$ cat config.mk
export PLATFORM = ihp-sg13g2
export DESIGN_NAME = de_pipe_reg_flat
export DESIGN_NICKNAME = d
export VERILOG_FILES = /design/src/rtl/de_pipe_reg_if.sv /design/src/rtl/de_pipe_reg.sv /design/src/flat_wrapper.sv
export SDC_FILE = /design/constraint.sdc
export NUM_CORES = 1
export LEC_CHECK = 0
export ABC_AREA = 0
export ABC_CLOCK_PERIOD_IN_PS = 2800
export BUFFER_PORTS_ARGS = -buffer_cell sg13g2_buf_2
export CORE_MARGIN = 25
export CORE_UTILIZATION = 51
export DETAILED_ROUTE_END_ITERATION = 8
export PLACE_DENSITY = 0.88
export SKIP_LAST_GASP = 1
export SLEW_MARGIN = 20
export SYNTH_ARGS = -nofsm -noshare
export SYNTH_HDL_FRONTEND = slang
export SYNTH_SLANG_ARGS = --single-unit
export TNS_END_PERCENT = 20
$ cat constraint.sdc
create_clock -name clk -period 2.8 [get_ports clk]
set_input_delay 0.42 -clock clk [delete_from_list [all_inputs] [get_ports clk]]
set_output_delay 0.42 -clock clk [all_outputs]
set_load 0.03 [all_outputs]
$ cat src/rtl/de_pipe_reg_if.sv
// rtl/de_pipe_reg_if.sv - decode/execute pipeline register bus
interface de_pipe_reg_if #(
   parameter int CNT_W = 16
);
   logic             D_valid;
   logic [5:0]       D_op;
   logic [31:0]      D_valA;
   logic [31:0]      D_valC;
   logic [4:0]       D_srcA;
   logic [4:0]       D_srcB;
   logic             D_useB;
   logic [4:0]       D_dst;
   logic             ext_stall;
   logic             flush;
   logic             E_valid;
   logic [5:0]       E_op;
   logic [31:0]      E_valA;
   logic [31:0]      E_valC;
   logic [4:0]       E_dst;
   logic             d_stall;
   logic [CNT_W-1:0] bubble_cnt;

   modport master (
      output D_valid, D_op, D_valA, D_valC, D_srcA, D_srcB, D_useB, D_dst,
             ext_stall, flush,
      input  E_valid, E_op, E_valA, E_valC, E_dst, d_stall, bubble_cnt
   );

   modport slave (
      input  D_valid, D_op, D_valA, D_valC, D_srcA, D_srcB, D_useB, D_dst,
             ext_stall, flush,
      output E_valid, E_op, E_valA, E_valC, E_dst, d_stall, bubble_cnt
   );
endinterface

$ cat src/rtl/de_pipe_reg.sv
// rtl/de_pipe_reg.sv - decode-to-execute pipeline register with load-use bubble insertion
module de_pipe_reg #(
   parameter logic [5:0] OP_LW = 6'b100011,
   parameter int         CNT_W = 16
) (
   input logic          clk,
   input logic          rst_n,
   de_pipe_reg_if.slave bus
);
   logic             eValidQ;
   logic [5:0]       eOpQ;
   logic [31:0]      eValAQ;
   logic [31:0]      eValCQ;
   logic [4:0]       eDstQ;
   logic [CNT_W-1:0] bubbleCntQ;
   logic             hazard;
   logic             srcAHit;
   logic             srcBHit;

   // $0 is never written, so a load targeting it cannot create a dependency.
   always_comb begin
      srcAHit = (bus.D_srcA == eDstQ);
      srcBHit = bus.D_useB && (bus.D_srcB == eDstQ);
      hazard  = eValidQ && (eOpQ == OP_LW) && (eDstQ != 5'd0) && bus.D_valid
                && (srcAHit || srcBHit);
   end

   assign bus.d_stall    = bus.ext_stall | (hazard & ~bus.flush);
   assign bus.E_valid    = eValidQ;
   assign bus.E_op       = eOpQ;
   assign bus.E_valA     = eValAQ;
   assign bus.E_valC     = eValCQ;
   assign bus.E_dst      = eDstQ;
   assign bus.bubble_cnt = bubbleCntQ;

   always_ff @(posedge clk or negedge rst_n) begin
      if (!rst_n) begin
         eValidQ    <= 1'b0;
         eOpQ       <= 6'd0;
         eValAQ     <= 32'd0;
         eValCQ     <= 32'd0;
         eDstQ      <= 5'd0;
         bubbleCntQ <= '0;
      end else if (bus.ext_stall) begin
         eValidQ    <= eValidQ;
      end else if (bus.flush || hazard) begin
         // All-zero fields are the no-op bubble encoding.
         eValidQ <= 1'b0;
         eOpQ    <= 6'd0;
         eValAQ  <= 32'd0;
         eValCQ  <= 32'd0;
         eDstQ   <= 5'd0;
         if (bubbleCntQ != {CNT_W{1'b1}}) begin
            bubbleCntQ <= bubbleCntQ + 1'b1;
         end
      end else begin
         eValidQ <= bus.D_valid;
         eOpQ    <= bus.D_op;
         eValAQ  <= bus.D_valA;
         eValCQ  <= bus.D_valC;
         eDstQ   <= bus.D_dst;
      end
   end
endmodule

$ cat src/flat_wrapper.sv
// flat-port wrapper written by rule: the top's interface ports become plain ports
module de_pipe_reg_flat 
#(
   parameter logic [5:0] OP_LW = 6'b100011,
   parameter int         CNT_W = 16
)
  (clk, rst_n, bus_D_valid, bus_D_op, bus_D_valA, bus_D_valC, bus_D_srcA, bus_D_srcB, bus_D_useB, bus_D_dst, bus_ext_stall, bus_flush, bus_E_valid, bus_E_op, bus_E_valA, bus_E_valC, bus_E_dst, bus_d_stall, bus_bubble_cnt);
  de_pipe_reg_if #(.CNT_W(CNT_W)) bus_i ();
  input logic clk;
  input logic rst_n;
  input wire logic [$bits(bus_i.D_valid)-1:0] bus_D_valid;
  input wire logic [$bits(bus_i.D_op)-1:0] bus_D_op;
  input wire logic [$bits(bus_i.D_valA)-1:0] bus_D_valA;
  input wire logic [$bits(bus_i.D_valC)-1:0] bus_D_valC;
  input wire logic [$bits(bus_i.D_srcA)-1:0] bus_D_srcA;
  input wire logic [$bits(bus_i.D_srcB)-1:0] bus_D_srcB;
  input wire logic [$bits(bus_i.D_useB)-1:0] bus_D_useB;
  input wire logic [$bits(bus_i.D_dst)-1:0] bus_D_dst;
  input wire logic [$bits(bus_i.ext_stall)-1:0] bus_ext_stall;
  input wire logic [$bits(bus_i.flush)-1:0] bus_flush;
  output wire logic [$bits(bus_i.E_valid)-1:0] bus_E_valid;
  output wire logic [$bits(bus_i.E_op)-1:0] bus_E_op;
  output wire logic [$bits(bus_i.E_valA)-1:0] bus_E_valA;
  output wire logic [$bits(bus_i.E_valC)-1:0] bus_E_valC;
  output wire logic [$bits(bus_i.E_dst)-1:0] bus_E_dst;
  output wire logic [$bits(bus_i.d_stall)-1:0] bus_d_stall;
  output wire logic [$bits(bus_i.bubble_cnt)-1:0] bus_bubble_cnt;
  assign bus_i.D_valid = bus_D_valid;
  assign bus_i.D_op = bus_D_op;
  assign bus_i.D_valA = bus_D_valA;
  assign bus_i.D_valC = bus_D_valC;
  assign bus_i.D_srcA = bus_D_srcA;
  assign bus_i.D_srcB = bus_D_srcB;
  assign bus_i.D_useB = bus_D_useB;
  assign bus_i.D_dst = bus_D_dst;
  assign bus_i.ext_stall = bus_ext_stall;
  assign bus_i.flush = bus_flush;
  assign bus_E_valid = bus_i.E_valid;
  assign bus_E_op = bus_i.E_op;
  assign bus_E_valA = bus_i.E_valA;
  assign bus_E_valC = bus_i.E_valC;
  assign bus_E_dst = bus_i.E_dst;
  assign bus_d_stall = bus_i.d_stall;
  assign bus_bubble_cnt = bus_i.bubble_cnt;
  de_pipe_reg #(.OP_LW(OP_LW), .CNT_W(CNT_W)) u_core (.clk(clk), .rst_n(rst_n), .bus(bus_i));
endmodule
==> impl_results.rst, run 1 <==
.. list-table::
   :header-rows: 1

   * - Metric
     - Value
   * - Antenna diode count
     - 0
   * - Setup clock skew after layout
     - 0.00370 ns
   * - Number of optimization iterations in the first detailed-route pass
     - 4
   * - Largest cells by area after synthesis
     - sg13g2_dfrbpq_1 (67%), sg13g2_a22oi_1 (12%), sg13g2_inv_1 (6.3%)
   * - Capturing point of the worst reg2reg path
     - u_core.bus.E_valA[21]$_DFFE_PN0N_
   * - Routed via count divided by cell count
     - 5.74
   * - Overflow after GRT
     - 0
   * - Number of top-level design ports
     - 184
   * - DP Wirelength
     - 14200 um
   * - Path length in cells of the critical path
     - 10
   * - Cell taking the most area after synthesis
     - sg13g2_dfrbpq_1
   * - Leakage
     - 289 nW
   * - CTS H-tree depth
     - 4
   * - Average cell area after synthesis
     - between 20 and 25 um^2
   * - Slew Viols, Final
     - 0
   * - Number of routed nets with antenna violations
     - 0
   * - Iter 0 DRT Violations
     - 166
   * - Fraction of layout instances using a drive strength above 1
     - 36.4%
   * - Internal reg-to-reg setup slack
     - ~0.94 ns
   * - Std-Cell Core Area
     - 12500 um^2
   * - Cell Area, Synth
     - 6690 um^2
   * - Reg clk slew, reported paths
     - approximately 0.040 ns
   * - Count of max-cap constraint violations
     - 0
   * - Critical path type
     - register to register
   * - Worst path max stage delay
     - around 0.30 ns
   * - Final nets
     - 646
   * - Setup crit start
     - u_core.bus.E_dst[4]$_DFFE_PN0N_
   * - # hold bufs at CTS
     - 0
   * - Final Routed Wirelength
     - roughly 17000 um
   * - Critical-path cell with the highest stage delay
     - sg13g2_nor2_1
   * - Worst Path Required
     - 3.02 ns
   * - Max-fanout violation count
     - 1
   * - Wire length of the first global-routing pass
     - between 20000 and 25000 um
   * - Number of well-tap cells placed
     - 0
   * - Setup repair bufs after CTS
     - 0
   * - CP Data Arrival Time
     - 2.08 ns
   * - Total of buffers placed on input and output ports
     - 183
   * - Starting density of the core
     - 53.7%
   * - Depth of the worst register-to-register path
     - 10
   * - Final critical delay including setup and external delays
     - 1.86 ns
   * - Flops & latches, synth
     - between 90 and 100
   * - Status
     - complete, but fails checks
   * - Endpoint of the worst setup timing path
     - u_core.bus.E_valA[21]$_DFFE_PN0N_
   * - Maximum vdd ir drop
     - between 7 and 8 mV
   * - Setup TNS
     - 0 ns
   * - Post-synth net total
     - 421
   * - Die W
     - 165 um
   * - Number of buffers inserted during clock tree synthesis
     - 17
   * - Worst-path fanout max
     - 8
   * - Placed cell areas
     - 8500 um^2
   * - Buffer depth of the longest clock path
     - 2
   * - Number of instances in the synthesized netlist
     - 330
   * - Fmax
     - 537 MHz
   * - Part of the Yosys area used for sequential elements
     - 67.4%
   * - Least-Margin Pin Slew
     - about 0.30 ns
   * - Critical R2R Launch
     - u_core.bus.E_dst[4]$_DFFE_PN0N_
   * - Routed vias
     - 3197
   * - Count of clock tree sinks
     - 92
   * - Antenna violations before repair
     - 0
   * - RSZ-0062 raised after global routing
     - no
   * - Proportion of netlist area held by the largest area contributor
     - 67.4%
   * - Area Overhead vs Synth
     - 33.3%
   * - Critical Path Source Type
     - register
   * - Largest net degree at the start of global routing
     - 17
   * - Height of the die
     - 165 um
   * - DRC viols
     - 0
   * - Critical path, cell by cell
     - xor2_1, nor4_2, a22oi_1, o21ai_1, nor2_1, buf_2, buf_1, buf_1, a22oi_1, inv_1
   * - Main flop type after synthesis
     - sg13g2_dfrbpq_1
   * - Max-slew headroom
     - 88.0%
   * - Overall track demand over capacity in global routing
     - 8.34%
   * - Top post-synthesis cells by count
     - sg13g2_dfrbpq_1 (92), sg13g2_inv_1 (78), sg13g2_a22oi_1 (77)
   * - Min-Delay Path Class
     - primary input to register
   * - Per-cell routed wire length
     - 30.4 um
   * - TritonCTS clock tree
     - built
   * - Resized Gates After CTS
     - 0
   * - Violated checks
     - fanout limit
   * - Number of global-route vias before repair
     - 3376
   * - Unique masters post-synth
     - 25
   * - Standard-cell row count
     - 29
   * - Synth warnings
     - 1
   * - Nature of the critical path endpoint
     - register
   * - Cell area after layout
     - 8920 um^2
   * - Root buffer selected by CTS
     - sg13g2_buf_4
   * - Die area
     - 27100 um^2
   * - Most frequent cell after synthesis
     - sg13g2_dfrbpq_1
   * - Gpl congestion
     - 0.620
   * - Final setup violation count
     - 0
   * - Total power divided by cell area
     - roughly 350 nW/um^2
   * - Number of buffer and inverter stages on the critical path
     - 4
   * - Worst path top cell family by delay
     - buffers and inverters
   * - Final period utilization
     - 66.6%
   * - Number of instances on the worst hold path
     - 3
   * - Final number of hold-violating endpoints
     - 0
   * - Clock insertion delay at the later pin of the skew report
     - around 0.33 ns
## how the worst min path moves through the flow
stage	startpoint	to	slack (ns)
global placement	u_core.bus.bubble_cnt[8]$_DFFE_PN0P_	u_core.bus.bubble_cnt[8]$_DFFE_PN0P_	0.28
global route	bus_D_valA[7]	u_core.bus.E_valA[7]$_DFFE_PN0N_	0.23
detailed placement	u_core.bus.bubble_cnt[5]$_DFFE_PN0P_	u_core.bus.bubble_cnt[5]$_DFFE_PN0P_	0.29
CTS	bus_D_valA[30]	u_core.bus.E_valA[30]$_DFFE_PN0N_	0.25
finish	bus_D_valA[12]	u_core.bus.E_valA[12]$_DFFE_PN0N_	0.26
floorplan	u_core.bus.bubble_cnt[10]$_DFFE_PN0P_	u_core.bus.bubble_cnt[10]$_DFFE_PN0P_	0.36
## area by class of cell
cell class	instances	area, um^2
clock buffers	17	392
fillers	534	3550
flip-flops and latches	92	4510
repair buffers	224	1960
inverters	78	425
multi-input cells	142	1610
clock inverters	4	21.8
## registers in the layout, indices dropped and copies added, names as in the netlist
name,cells
u_core.bus.E_dst,5
u_core.bus.E_valid,1
u_core.bus.bubble_cnt,16
u_core.bus.E_op,6
u_core.bus.E_valA,32
u_core.bus.E_valC,32
## cells in the final DEF (no fill, tap or decap)
cell type        count
sg13g2_inv_1        82
sg13g2_and3_1        1
sg13g2_mux2_1        1
sg13g2_or2_1         2
sg13g2_a21o_1        1
sg13g2_o21ai_1       2
sg13g2_a22oi_1      77
sg13g2_buf_4         1
sg13g2_and4_1        5
sg13g2_nand4_1       4
sg13g2_xor2_1       11
sg13g2_nand2b_1      5
sg13g2_nand3_1       4
sg13g2_nor3_1        2
sg13g2_buf_2       184
sg13g2_or4_1         1
sg13g2_xnor2_1      12
sg13g2_dfrbpq_1     92
sg13g2_nor2_1        2
sg13g2_nor4_2        1
sg13g2_buf_1        40
sg13g2_nand2_1       6
sg13g2_and2_1        3
sg13g2_buf_8        16
sg13g2_nor4_1        1
sg13g2_and3_2        1
## stage by stage
step	utilization [%]	setup WS [ns]	power [mW]	cells	hold WS (ns)
floorplan	-	1.25	2.20	330	0.358
global placement	68.2	0.881	2.39	536	0.284
detailed placement	68.2	0.774	2.40	536	0.288
CTS	71.5	0.951	3.15	557	0.247
global route	71.5	0.782	3.23	557	0.233
finish	71.5	0.936	3.13	557	0.263
## kinds of logic after synthesis
family	Yosys count	synth area share, %
mux	1	0.271
flops	92	67.4
buf+inv	96	8.54
simple gates	38	5.86
compound gates	80	13.0
xor+xnor	23	4.99
## worst register-to-register path: stages (launching register included)
cell             delay [ns]
sg13g2_dfrbpq_1        0.26
sg13g2_xor2_1          0.17
sg13g2_nor4_2          0.07
sg13g2_a22oi_1         0.12
sg13g2_o21ai_1         0.18
sg13g2_nor2_1          0.30
sg13g2_buf_2           0.20
sg13g2_buf_1           0.13
sg13g2_buf_1           0.18
sg13g2_a22oi_1         0.10
sg13g2_inv_1           0.04
## metal layers
layer	vias to the layer above	routed length, um	GRT usage [%]
Metal4	0	263	0
Metal2	1470	8830	20.4
Metal5	-	0	0
Metal3	81	7850	13.7
Metal1	1646	-	-
## where the power goes
part	switching, mW	internal, mW
Combinational	0.244	0.154
Sequential	0.0606	1.93
Clock	0.313	0.435
No activity file was read; power rests on OpenSTA's default activity.
==> run 2: changes to the inputs <==
--- a/config.mk
+++ b/config.mk
@@ -6,12 +6,12 @@
 export NUM_CORES = 1
 export LEC_CHECK = 0
 export ABC_AREA = 0
-export ABC_CLOCK_PERIOD_IN_PS = 2800
+export ABC_CLOCK_PERIOD_IN_PS = 1900
 export BUFFER_PORTS_ARGS = -buffer_cell sg13g2_buf_2
 export CORE_MARGIN = 25
-export CORE_UTILIZATION = 51
+export CORE_UTILIZATION = 48
 export DETAILED_ROUTE_END_ITERATION = 8
-export PLACE_DENSITY = 0.88
+export PLACE_DENSITY = 0.83
 export SKIP_LAST_GASP = 1
 export SLEW_MARGIN = 20
 export SYNTH_ARGS = -nofsm -noshare
==> constraint.sdc (replaced) <==
create_clock -name clk -period 1.9 [get_ports clk]
set_input_delay 0.285 -clock clk [delete_from_list [all_inputs] [get_ports clk]]
set_output_delay 0.285 -clock clk [all_outputs]
set_load 0.03 [all_outputs]
==> run 2 against run 1 <==
Effect of this change: the flow still finishes with violations (fanout limit); critical path depth is 1 lower; clock-buffer cell count stayed put; cell area is 0.55% higher; routed wire length is 1.9% higher; die area is 4.3% higher; clock skew is 0.0021 ns higher; flip-flop and latch count stayed put; power is 48% higher; cell count is 0.90% higher; combinational power is 49% higher; worst hold slack worse by 0.14 ns.
==> impl_results.rst, run 2 (synthesized netlist as in run 1, its figures left out) <==
.. list-table::
   :header-rows: 1

   * - Metric
     - Value
   * - Final Routed Wirelength
     - 17300 um
   * - Worst Path Required
     - 2.11 ns
   * - Status
     - complete, but fails checks
   * - Overflow after GRT
     - 0
   * - Iter 0 DRT Violations
     - 162
   * - Setup repair bufs after CTS
     - 0
   * - Internal power summed over all cells
     - 3.71 mW
   * - Internal reg-to-reg setup slack
     - 0.23 ns
   * - CP Data Arrival Time
     - 1.88 ns
   * - Count of max-cap constraint violations
     - 0
   * - Maximum vdd ir drop
     - roughly 11 mV
   * - Leakage
     - between 300 and 400 nW
   * - Fill cell total of the finished layout
     - approximately 630
   * - Die W
     - 168 um
   * - Number of optimization iterations in the first detailed-route pass
     - 4
   * - TritonCTS clock tree
     - built
   * - Depth of the worst register-to-register path
     - 9
   * - Net Sw Frac
     - just under 20%
   * - Critical-path cell with the highest stage delay
     - sg13g2_nor2_1
   * - Max-fanout violation count
     - 1
   * - DP Wirelength
     - between 10000 and 15000 um
   * - Routed vias
     - 3168
   * - Reg clk slew, reported paths
     - 0.04 ns
   * - Nature of the critical path endpoint
     - register
   * - Fraction of layout instances using a drive strength above 1
     - approximately 37%
   * - Net load switching power
     - about 900 uW
   * - Logic gate share of total power
     - 12.8%
   * - Final number of hold-violating endpoints
     - 0
   * - Routed via count divided by cell count
     - approximately 5.6
   * - Endpoint of the worst hold-timing path
     - u_core.bus.E_valC[1]$_DFFE_PN0N_
   * - DR WL Metal3
     - 7720 um
   * - Pwr Total
     - 4.63 mW
   * - Slew Viols, Final
     - 0
   * - Resized Gates After CTS
     - 0
   * - Final critical delay including setup and external delays
     - 1.67 ns
   * - Post-layout utilization of the core
     - 67.2%
   * - Worst Hold Launch
     - bus_D_valC[1]
   * - Final setup violation count
     - 0
   * - Placed insts
     - 541
   * - Critical R2R Launch
     - u_core.bus.E_dst[4]$_DFFE_PN0N_
   * - Violated checks
     - fanout limit
   * - DRC viols
     - 0
   * - Largest net degree at the start of global routing
     - 17
   * - Final period utilization
     - 87.7%
   * - Number of top-level design ports
     - about 180
   * - Buffer depth of the longest clock path
     - 2
   * - Per-cell routed wire length
     - 30.7 um
   * - # hold bufs at CTS
     - 0
   * - Count of clock tree sinks
     - 92
   * - Antenna diode count
     - 0
   * - Least-Margin Pin Slew
     - 0.305 ns
   * - Commonest non-fill, non-tap cells in the layout
     - sg13g2_buf_2 (187), sg13g2_dfrbpq_1 (92), sg13g2_inv_1 (82), sg13g2_a22oi_1 (77), sg13g2_buf_1 (41)
   * - Worst-path fanout max
     - 7
   * - Cell area after layout
     - between 8000 and 9000 um^2
   * - Max-slew headroom
     - 87.8%
   * - Setup TNS
     - 0 ns
   * - Gpl congestion
     - between 0.5 and 0.6
   * - Length of routed wiring on Metal2
     - 8990 um
   * - Cell Count, Final, Fillers Out
     - roughly 560
   * - CTS H-tree depth
     - 4
   * - Critical path type
     - register to register
   * - Std-Cell Core Area
     - ~13000 um^2
   * - Root buffer selected by CTS
     - sg13g2_buf_4
   * - Fraction of power consumed by sequential logic
     - 63.2%
   * - Number of instances on the worst hold path
     - 3
   * - Cell repeated most along the worst path
     - sg13g2_a22oi_1
   * - Wire length of the first global-routing pass
     - approximately 26000 um
   * - Critical Path Source Type
     - register
   * - Part of the power in the clock network
     - about a quarter
   * - Total of buffers placed on input and output ports
     - 183
   * - Standard-cell row count
     - 30
   * - Clock insertion delay at the later pin of the skew report
     - 0.33 ns
   * - Overall track demand over capacity in global routing
     - roughly 8.2%
   * - Number of global-route vias before repair
     - 3387
   * - Number of well-tap cells placed
     - 0
   * - Final nets
     - 651
   * - Placed cell areas
     - ~8600 um^2
   * - Capturing point of the worst reg2reg path
     - u_core.bus.E_valA[19]$_DFFE_PN0N_
   * - Height of the die
     - 168 um
   * - Number of routed nets with antenna violations
     - 0
   * - Worst path max stage delay
     - 0.29 ns
   * - Most common cell after layout, fill and taps aside
     - sg13g2_buf_2
   * - Total power divided by cell area
     - 516 nW/um^2
   * - Min-Delay Path Class
     - primary input to register
   * - Antenna violations before repair
     - 0
   * - Metal4 Wirelength
     - 538 um
   * - Setup clock skew after layout
     - 0.00577 ns
   * - Number of buffers inserted during clock tree synthesis
     - 17
   * - Die area
     - 28200 um^2
   * - RSZ-0062 raised after global routing
     - no
   * - Critical path, cell by cell
     - xor2_1, nor4_2, a22oi_1, o21ai_1, nor2_1, buf_4, buf_1, a22oi_1, inv_1
   * - Area Overhead vs Synth
     - 34.0%
   * - Starting density of the core
     - 50.2%
   * - Fmax
     - ~600 MHz
## run 2: routing by layer
metal	global-route usage, %	part of all wire, %	vias to the layer above
Metal3	12.9	45	61
Metal4	0.127	3.1	2
Metal2	20.8	52	1460
Metal5	0	0.075	-
Metal1	-	-	1645
## run 2: through the flow
step	worst slack, ns	hold WS [ns]
after global placement	0.183	0.283
after detailed placement	0.154	0.289
after global routing	0.0619	0.0810
final	0.234	0.125
after floorplan	0.469	0.358
after CTS	0.212	0.111
## run 2: power by group through the flow
stage | sequential (mW) | clock, mW | combinational (mW)
4_1_cts | 2.93 | 1.13 | 0.602
5_1_grt | 2.94 | 1.21 | 0.640
3_3_place_gp | 2.95 | 0 | 0.583
6_report | 2.93 | 1.11 | 0.594
3_5_place_dp | 2.95 | 0 | 0.600
2_1_floorplan | 3.10 | 0 | 0.144
## run 2: area by class of cell
type | instances | area (um^2) | share of cell area, %
clock buffer | 17 | 392 | 4.37
clock inverter | 4 | 21.8 | 0.243
inverter | 78 | 425 | 4.73
multi-input combinational | 142 | 1610 | 18.0
sequential | 92 | 4510 | 50.3
timing repair buffer | 229 | 2010 | 22.4
## run 2: worst max-delay path by stage
stage / startpoint / endpoint / slack [ns]
2_1_floorplan: u_core.bus.E_dst[4]$_DFFE_PN0N_ / u_core.bus.bubble_cnt[5]$_DFFE_PN0P_ / 0.47
3_3_place_gp: bus_D_srcB[3] / u_core.bus.E_valA[22]$_DFFE_PN0N_ / 0.18
3_5_place_dp: bus_D_srcB[2] / u_core.bus.E_valA[18]$_DFFE_PN0N_ / 0.15
4_1_cts: u_core.bus.E_dst[4]$_DFFE_PN0N_ / u_core.bus.E_valA[19]$_DFFE_PN0N_ / 0.21
5_1_grt: u_core.bus.E_dst[4]$_DFFE_PN0N_ / u_core.bus.E_valA[18]$_DFFE_PN0N_ / 0.06
6_report: u_core.bus.E_dst[4]$_DFFE_PN0N_ / u_core.bus.E_valA[19]$_DFFE_PN0N_ / 0.23
## run 2: worst max-delay path, delay by kind of cell (launching register included)
| family | cells | cell delay (ns) |
|---|---|---|
| xor+xnor | 1 | 0.17 |
| buf+inv | 3 | 0.39 |
| flops | 1 | 0.25 |
| compound gates | 3 | 0.38 |
| simple gates | 2 | 0.36 |
==> run 3: changes to the inputs <==
--- a/config.mk
+++ b/config.mk
@@ -8,7 +8,6 @@
 export ABC_AREA = 0
 export ABC_CLOCK_PERIOD_IN_PS = 1900
 export BUFFER_PORTS_ARGS = -buffer_cell sg13g2_buf_2
-export CORE_MARGIN = 25
 export CORE_UTILIZATION = 48
 export DETAILED_ROUTE_END_ITERATION = 8
 export PLACE_DENSITY = 0.83
==> run 3 against run 2 <==
Effect of this change: the flow still finishes with violations (fanout limit); worst setup slack lost 0.046 ns; worst hold slack gained 0.0055 ns; non-clock buffer count shrank 4; via count grew 0.51%; core utilization shrank 0.068 points; sequential power is essentially flat; clock power is essentially flat; power shrank 0.22%; global-route usage grew 0.92 points.
==> impl_results.rst, run 3 (synthesized netlist as in run 1, its figures left out) <==
.. list-table::
   :header-rows: 1

   * - Metric
     - Value
   * - DP Wirelength
     - 13000 um
   * - Status
     - complete, but fails checks
   * - Most common cell after layout, fill and taps aside
     - sg13g2_buf_2
   * - Die area
     - 23400 um^2
   * - Fraction of power consumed by sequential logic
     - 63.4%
   * - Final nets
     - 647
   * - Antenna violations before repair
     - 0
   * - Resized Gates After CTS
     - 0
   * - Violated checks
     - fanout limit
   * - Critical Path Source Type
     - register
   * - Count of max-cap constraint violations
     - 0
   * - # hold bufs at CTS
     - 0
   * - Maximum vdd ir drop
     - approximately 10 mV
   * - Commonest non-fill, non-tap cells in the layout
     - sg13g2_buf_2 (184), sg13g2_dfrbpq_1 (92), sg13g2_inv_1 (82), sg13g2_a22oi_1 (77), sg13g2_buf_1 (39)
   * - Count of clock tree sinks
     - between 90 and 100
   * - Final period utilization
     - 90.1%
   * - CTS H-tree depth
     - 4
   * - Pwr Total
     - around 4.6 mW
   * - Min setup slack post-route
     - around 0.19 ns
   * - Minimum hold slack
     - between 0.1 and 0.15 ns
   * - Logic gate share of total power
     - 12.7%
   * - Final Routed Wirelength
     - around 16000 um
   * - Nature of the critical path endpoint
     - register
   * - Number of instances on the worst hold path
     - 3
   * - Setup repair bufs after CTS
     - 0
   * - Number of global-route vias before repair
     - 3357
   * - Overall track demand over capacity in global routing
     - 9.16%
   * - Internal power summed over all cells
     - 3.71 mW
   * - Number of buffers inserted during clock tree synthesis
     - 17
   * - Capturing point of the worst reg2reg path
     - u_core.bus.bubble_cnt[4]$_DFFE_PN0P_
   * - Net Sw Frac
     - 19.7%
   * - Wire length of the first global-routing pass
     - 24100 um
   * - Placed insts
     - approximately 540
   * - Gpl congestion
     - 0.570
   * - Final critical delay including setup and external delays
     - around 1.7 ns
   * - Antenna diode count
     - 0
   * - Number of optimization iterations in the first detailed-route pass
     - 4
   * - Placed cell areas
     - 8540 um^2
   * - Root buffer selected by CTS
     - sg13g2_buf_4
   * - Part of the power in the clock network
     - 23.8%
   * - Largest net degree at the start of global routing
     - 17
   * - Std-Cell Core Area
     - 13300 um^2
   * - Routed via count divided by cell count
     - 5.71
   * - Number of top-level design ports
     - 184
   * - Final setup violation count
     - 0
   * - Iter 0 DRT Violations
     - 145
   * - Endpoint of the worst hold-timing path
     - u_core.bus.E_valA[7]$_DFFE_PN0N_
   * - Least-Margin Pin Slew
     - 0.235 ns
   * - Placement-stage worst setup slack
     - ~0.14 ns
   * - Number of well-tap cells placed
     - 0
   * - Cell Count, Final, Fillers Out
     - roughly 560
   * - Setup TNS
     - 0 ns
   * - Final number of hold-violating endpoints
     - 0
   * - Critical path type
     - register to register
   * - Cell area after layout
     - 8960 um^2
   * - Routed vias
     - 3184
   * - Slew Viols, Final
     - 0
   * - Fmax
     - between 500 and 600 MHz
   * - Worst Path Required
     - 2.11 ns
   * - Starting density of the core
     - between 50% and 60%
   * - Post-layout utilization of the core
     - between 60% and 70%
   * - DRC viols
     - 0
   * - Die W
     - 153 um
   * - RSZ-0062 raised after global routing
     - no
   * - Reg clk slew, reported paths
     - ~0.03 ns
   * - Total of buffers placed on input and output ports
     - 183
   * - Critical R2R Launch
     - u_core.bus.E_dst[4]$_DFFE_PN0N_
   * - Depth of the worst register-to-register path
     - 8
   * - Standard-cell row count
     - 30
   * - Fraction of layout instances using a drive strength above 1
     - 36.7%
   * - Total power divided by cell area
     - 516 nW/um^2
   * - Net load switching power
     - just over 900 uW
   * - Height of the die
     - 153 um
   * - TritonCTS clock tree
     - built
   * - Clock insertion delay at the later pin of the skew report
     - 0.33 ns
   * - Number of routed nets with antenna violations
     - 0
   * - CP Data Arrival Time
     - 1.92 ns
   * - Area Overhead vs Synth
     - 33.9%
   * - Per-cell routed wire length
     - 28.5 um
   * - Worst-path fanout max
     - 7
   * - Internal reg-to-reg setup slack
     - 0.19 ns
   * - Min-Delay Path Class
     - primary input to register
   * - Max-slew headroom
     - about nine tenths
   * - Max-fanout violation count
     - 1
   * - Leakage
     - between 300 and 400 nW
   * - Worst Hold Launch
     - bus_D_valA[7]
   * - Setup clock skew after layout
     - 0.00390 ns
   * - Buffer depth of the longest clock path
     - 2
   * - Overflow after GRT
     - 0
==> run 3: changes by cell type in the layout (fill, tap and decap cells not counted), sizes merged <==
cell,change
buf,-4
==> run 3: how the worst max path moves through the flow <==
stage                                     from                                    to  cells after the start  slack, ns
3_5_place_dp                     bus_D_srcB[3]  u_core.bus.bubble_cnt[4]$_DFFE_PN0P_                      9       0.14
2_1_floorplan  u_core.bus.E_dst[4]$_DFFE_PN0N_  u_core.bus.bubble_cnt[5]$_DFFE_PN0P_                      8       0.47
4_1_cts        u_core.bus.E_dst[4]$_DFFE_PN0N_  u_core.bus.bubble_cnt[4]$_DFFE_PN0P_                      8       0.21
3_3_place_gp                     bus_D_srcB[3]  u_core.bus.bubble_cnt[4]$_DFFE_PN0P_                      9       0.22
5_1_grt        u_core.bus.E_dst[4]$_DFFE_PN0N_  u_core.bus.bubble_cnt[4]$_DFFE_PN0P_                      8       0.11
6_report       u_core.bus.E_dst[4]$_DFFE_PN0N_  u_core.bus.bubble_cnt[4]$_DFFE_PN0P_                      8       0.19
==> run 3: layer usage <==
| layer | wire, um | GRT usage [%] | part of all wire (%) |
|---|---|---|---|
| Metal2 | 8720 | 24.0 | 55 |
| Metal3 | 6950 | 13.9 | 44 |
| Metal4 | 222 | 0 | 1.4 |
| Metal5 | 0 | 0 | 0 |
==> run 3: critical path: stages, from the launching register on <==
cell and delay, ns:
sg13g2_dfrbpq_1 0.26, sg13g2_xor2_1 0.12, sg13g2_nor4_2 0.16, sg13g2_a22oi_1 0.13
sg13g2_o21ai_1 0.23, sg13g2_and4_1 0.30, sg13g2_buf_1 0.15, sg13g2_nand3_1 0.13
sg13g2_xnor2_1 0.12
==> run 3: power by group through the flow <==
stage	clock network (mW)	registers (mW)	logic, mW
5_1_grt	1.20	2.94	0.629
4_1_cts	1.13	2.93	0.593
3_5_place_dp	0	2.95	0.590
3_3_place_gp	0	2.95	0.576
2_1_floorplan	0	3.10	0.144
6_report	1.10	2.93	0.588
==> run 3: layout make-up <==
type | instances | area, um^2
repair buffers | 225 | 2000
fillers | 646 | 4380
clock buffers | 17 | 392
flip-flops and latches | 92 | 4510
clock inverters | 4 | 21.8
multi-input cells | 142 | 1610
inverters | 78 | 425
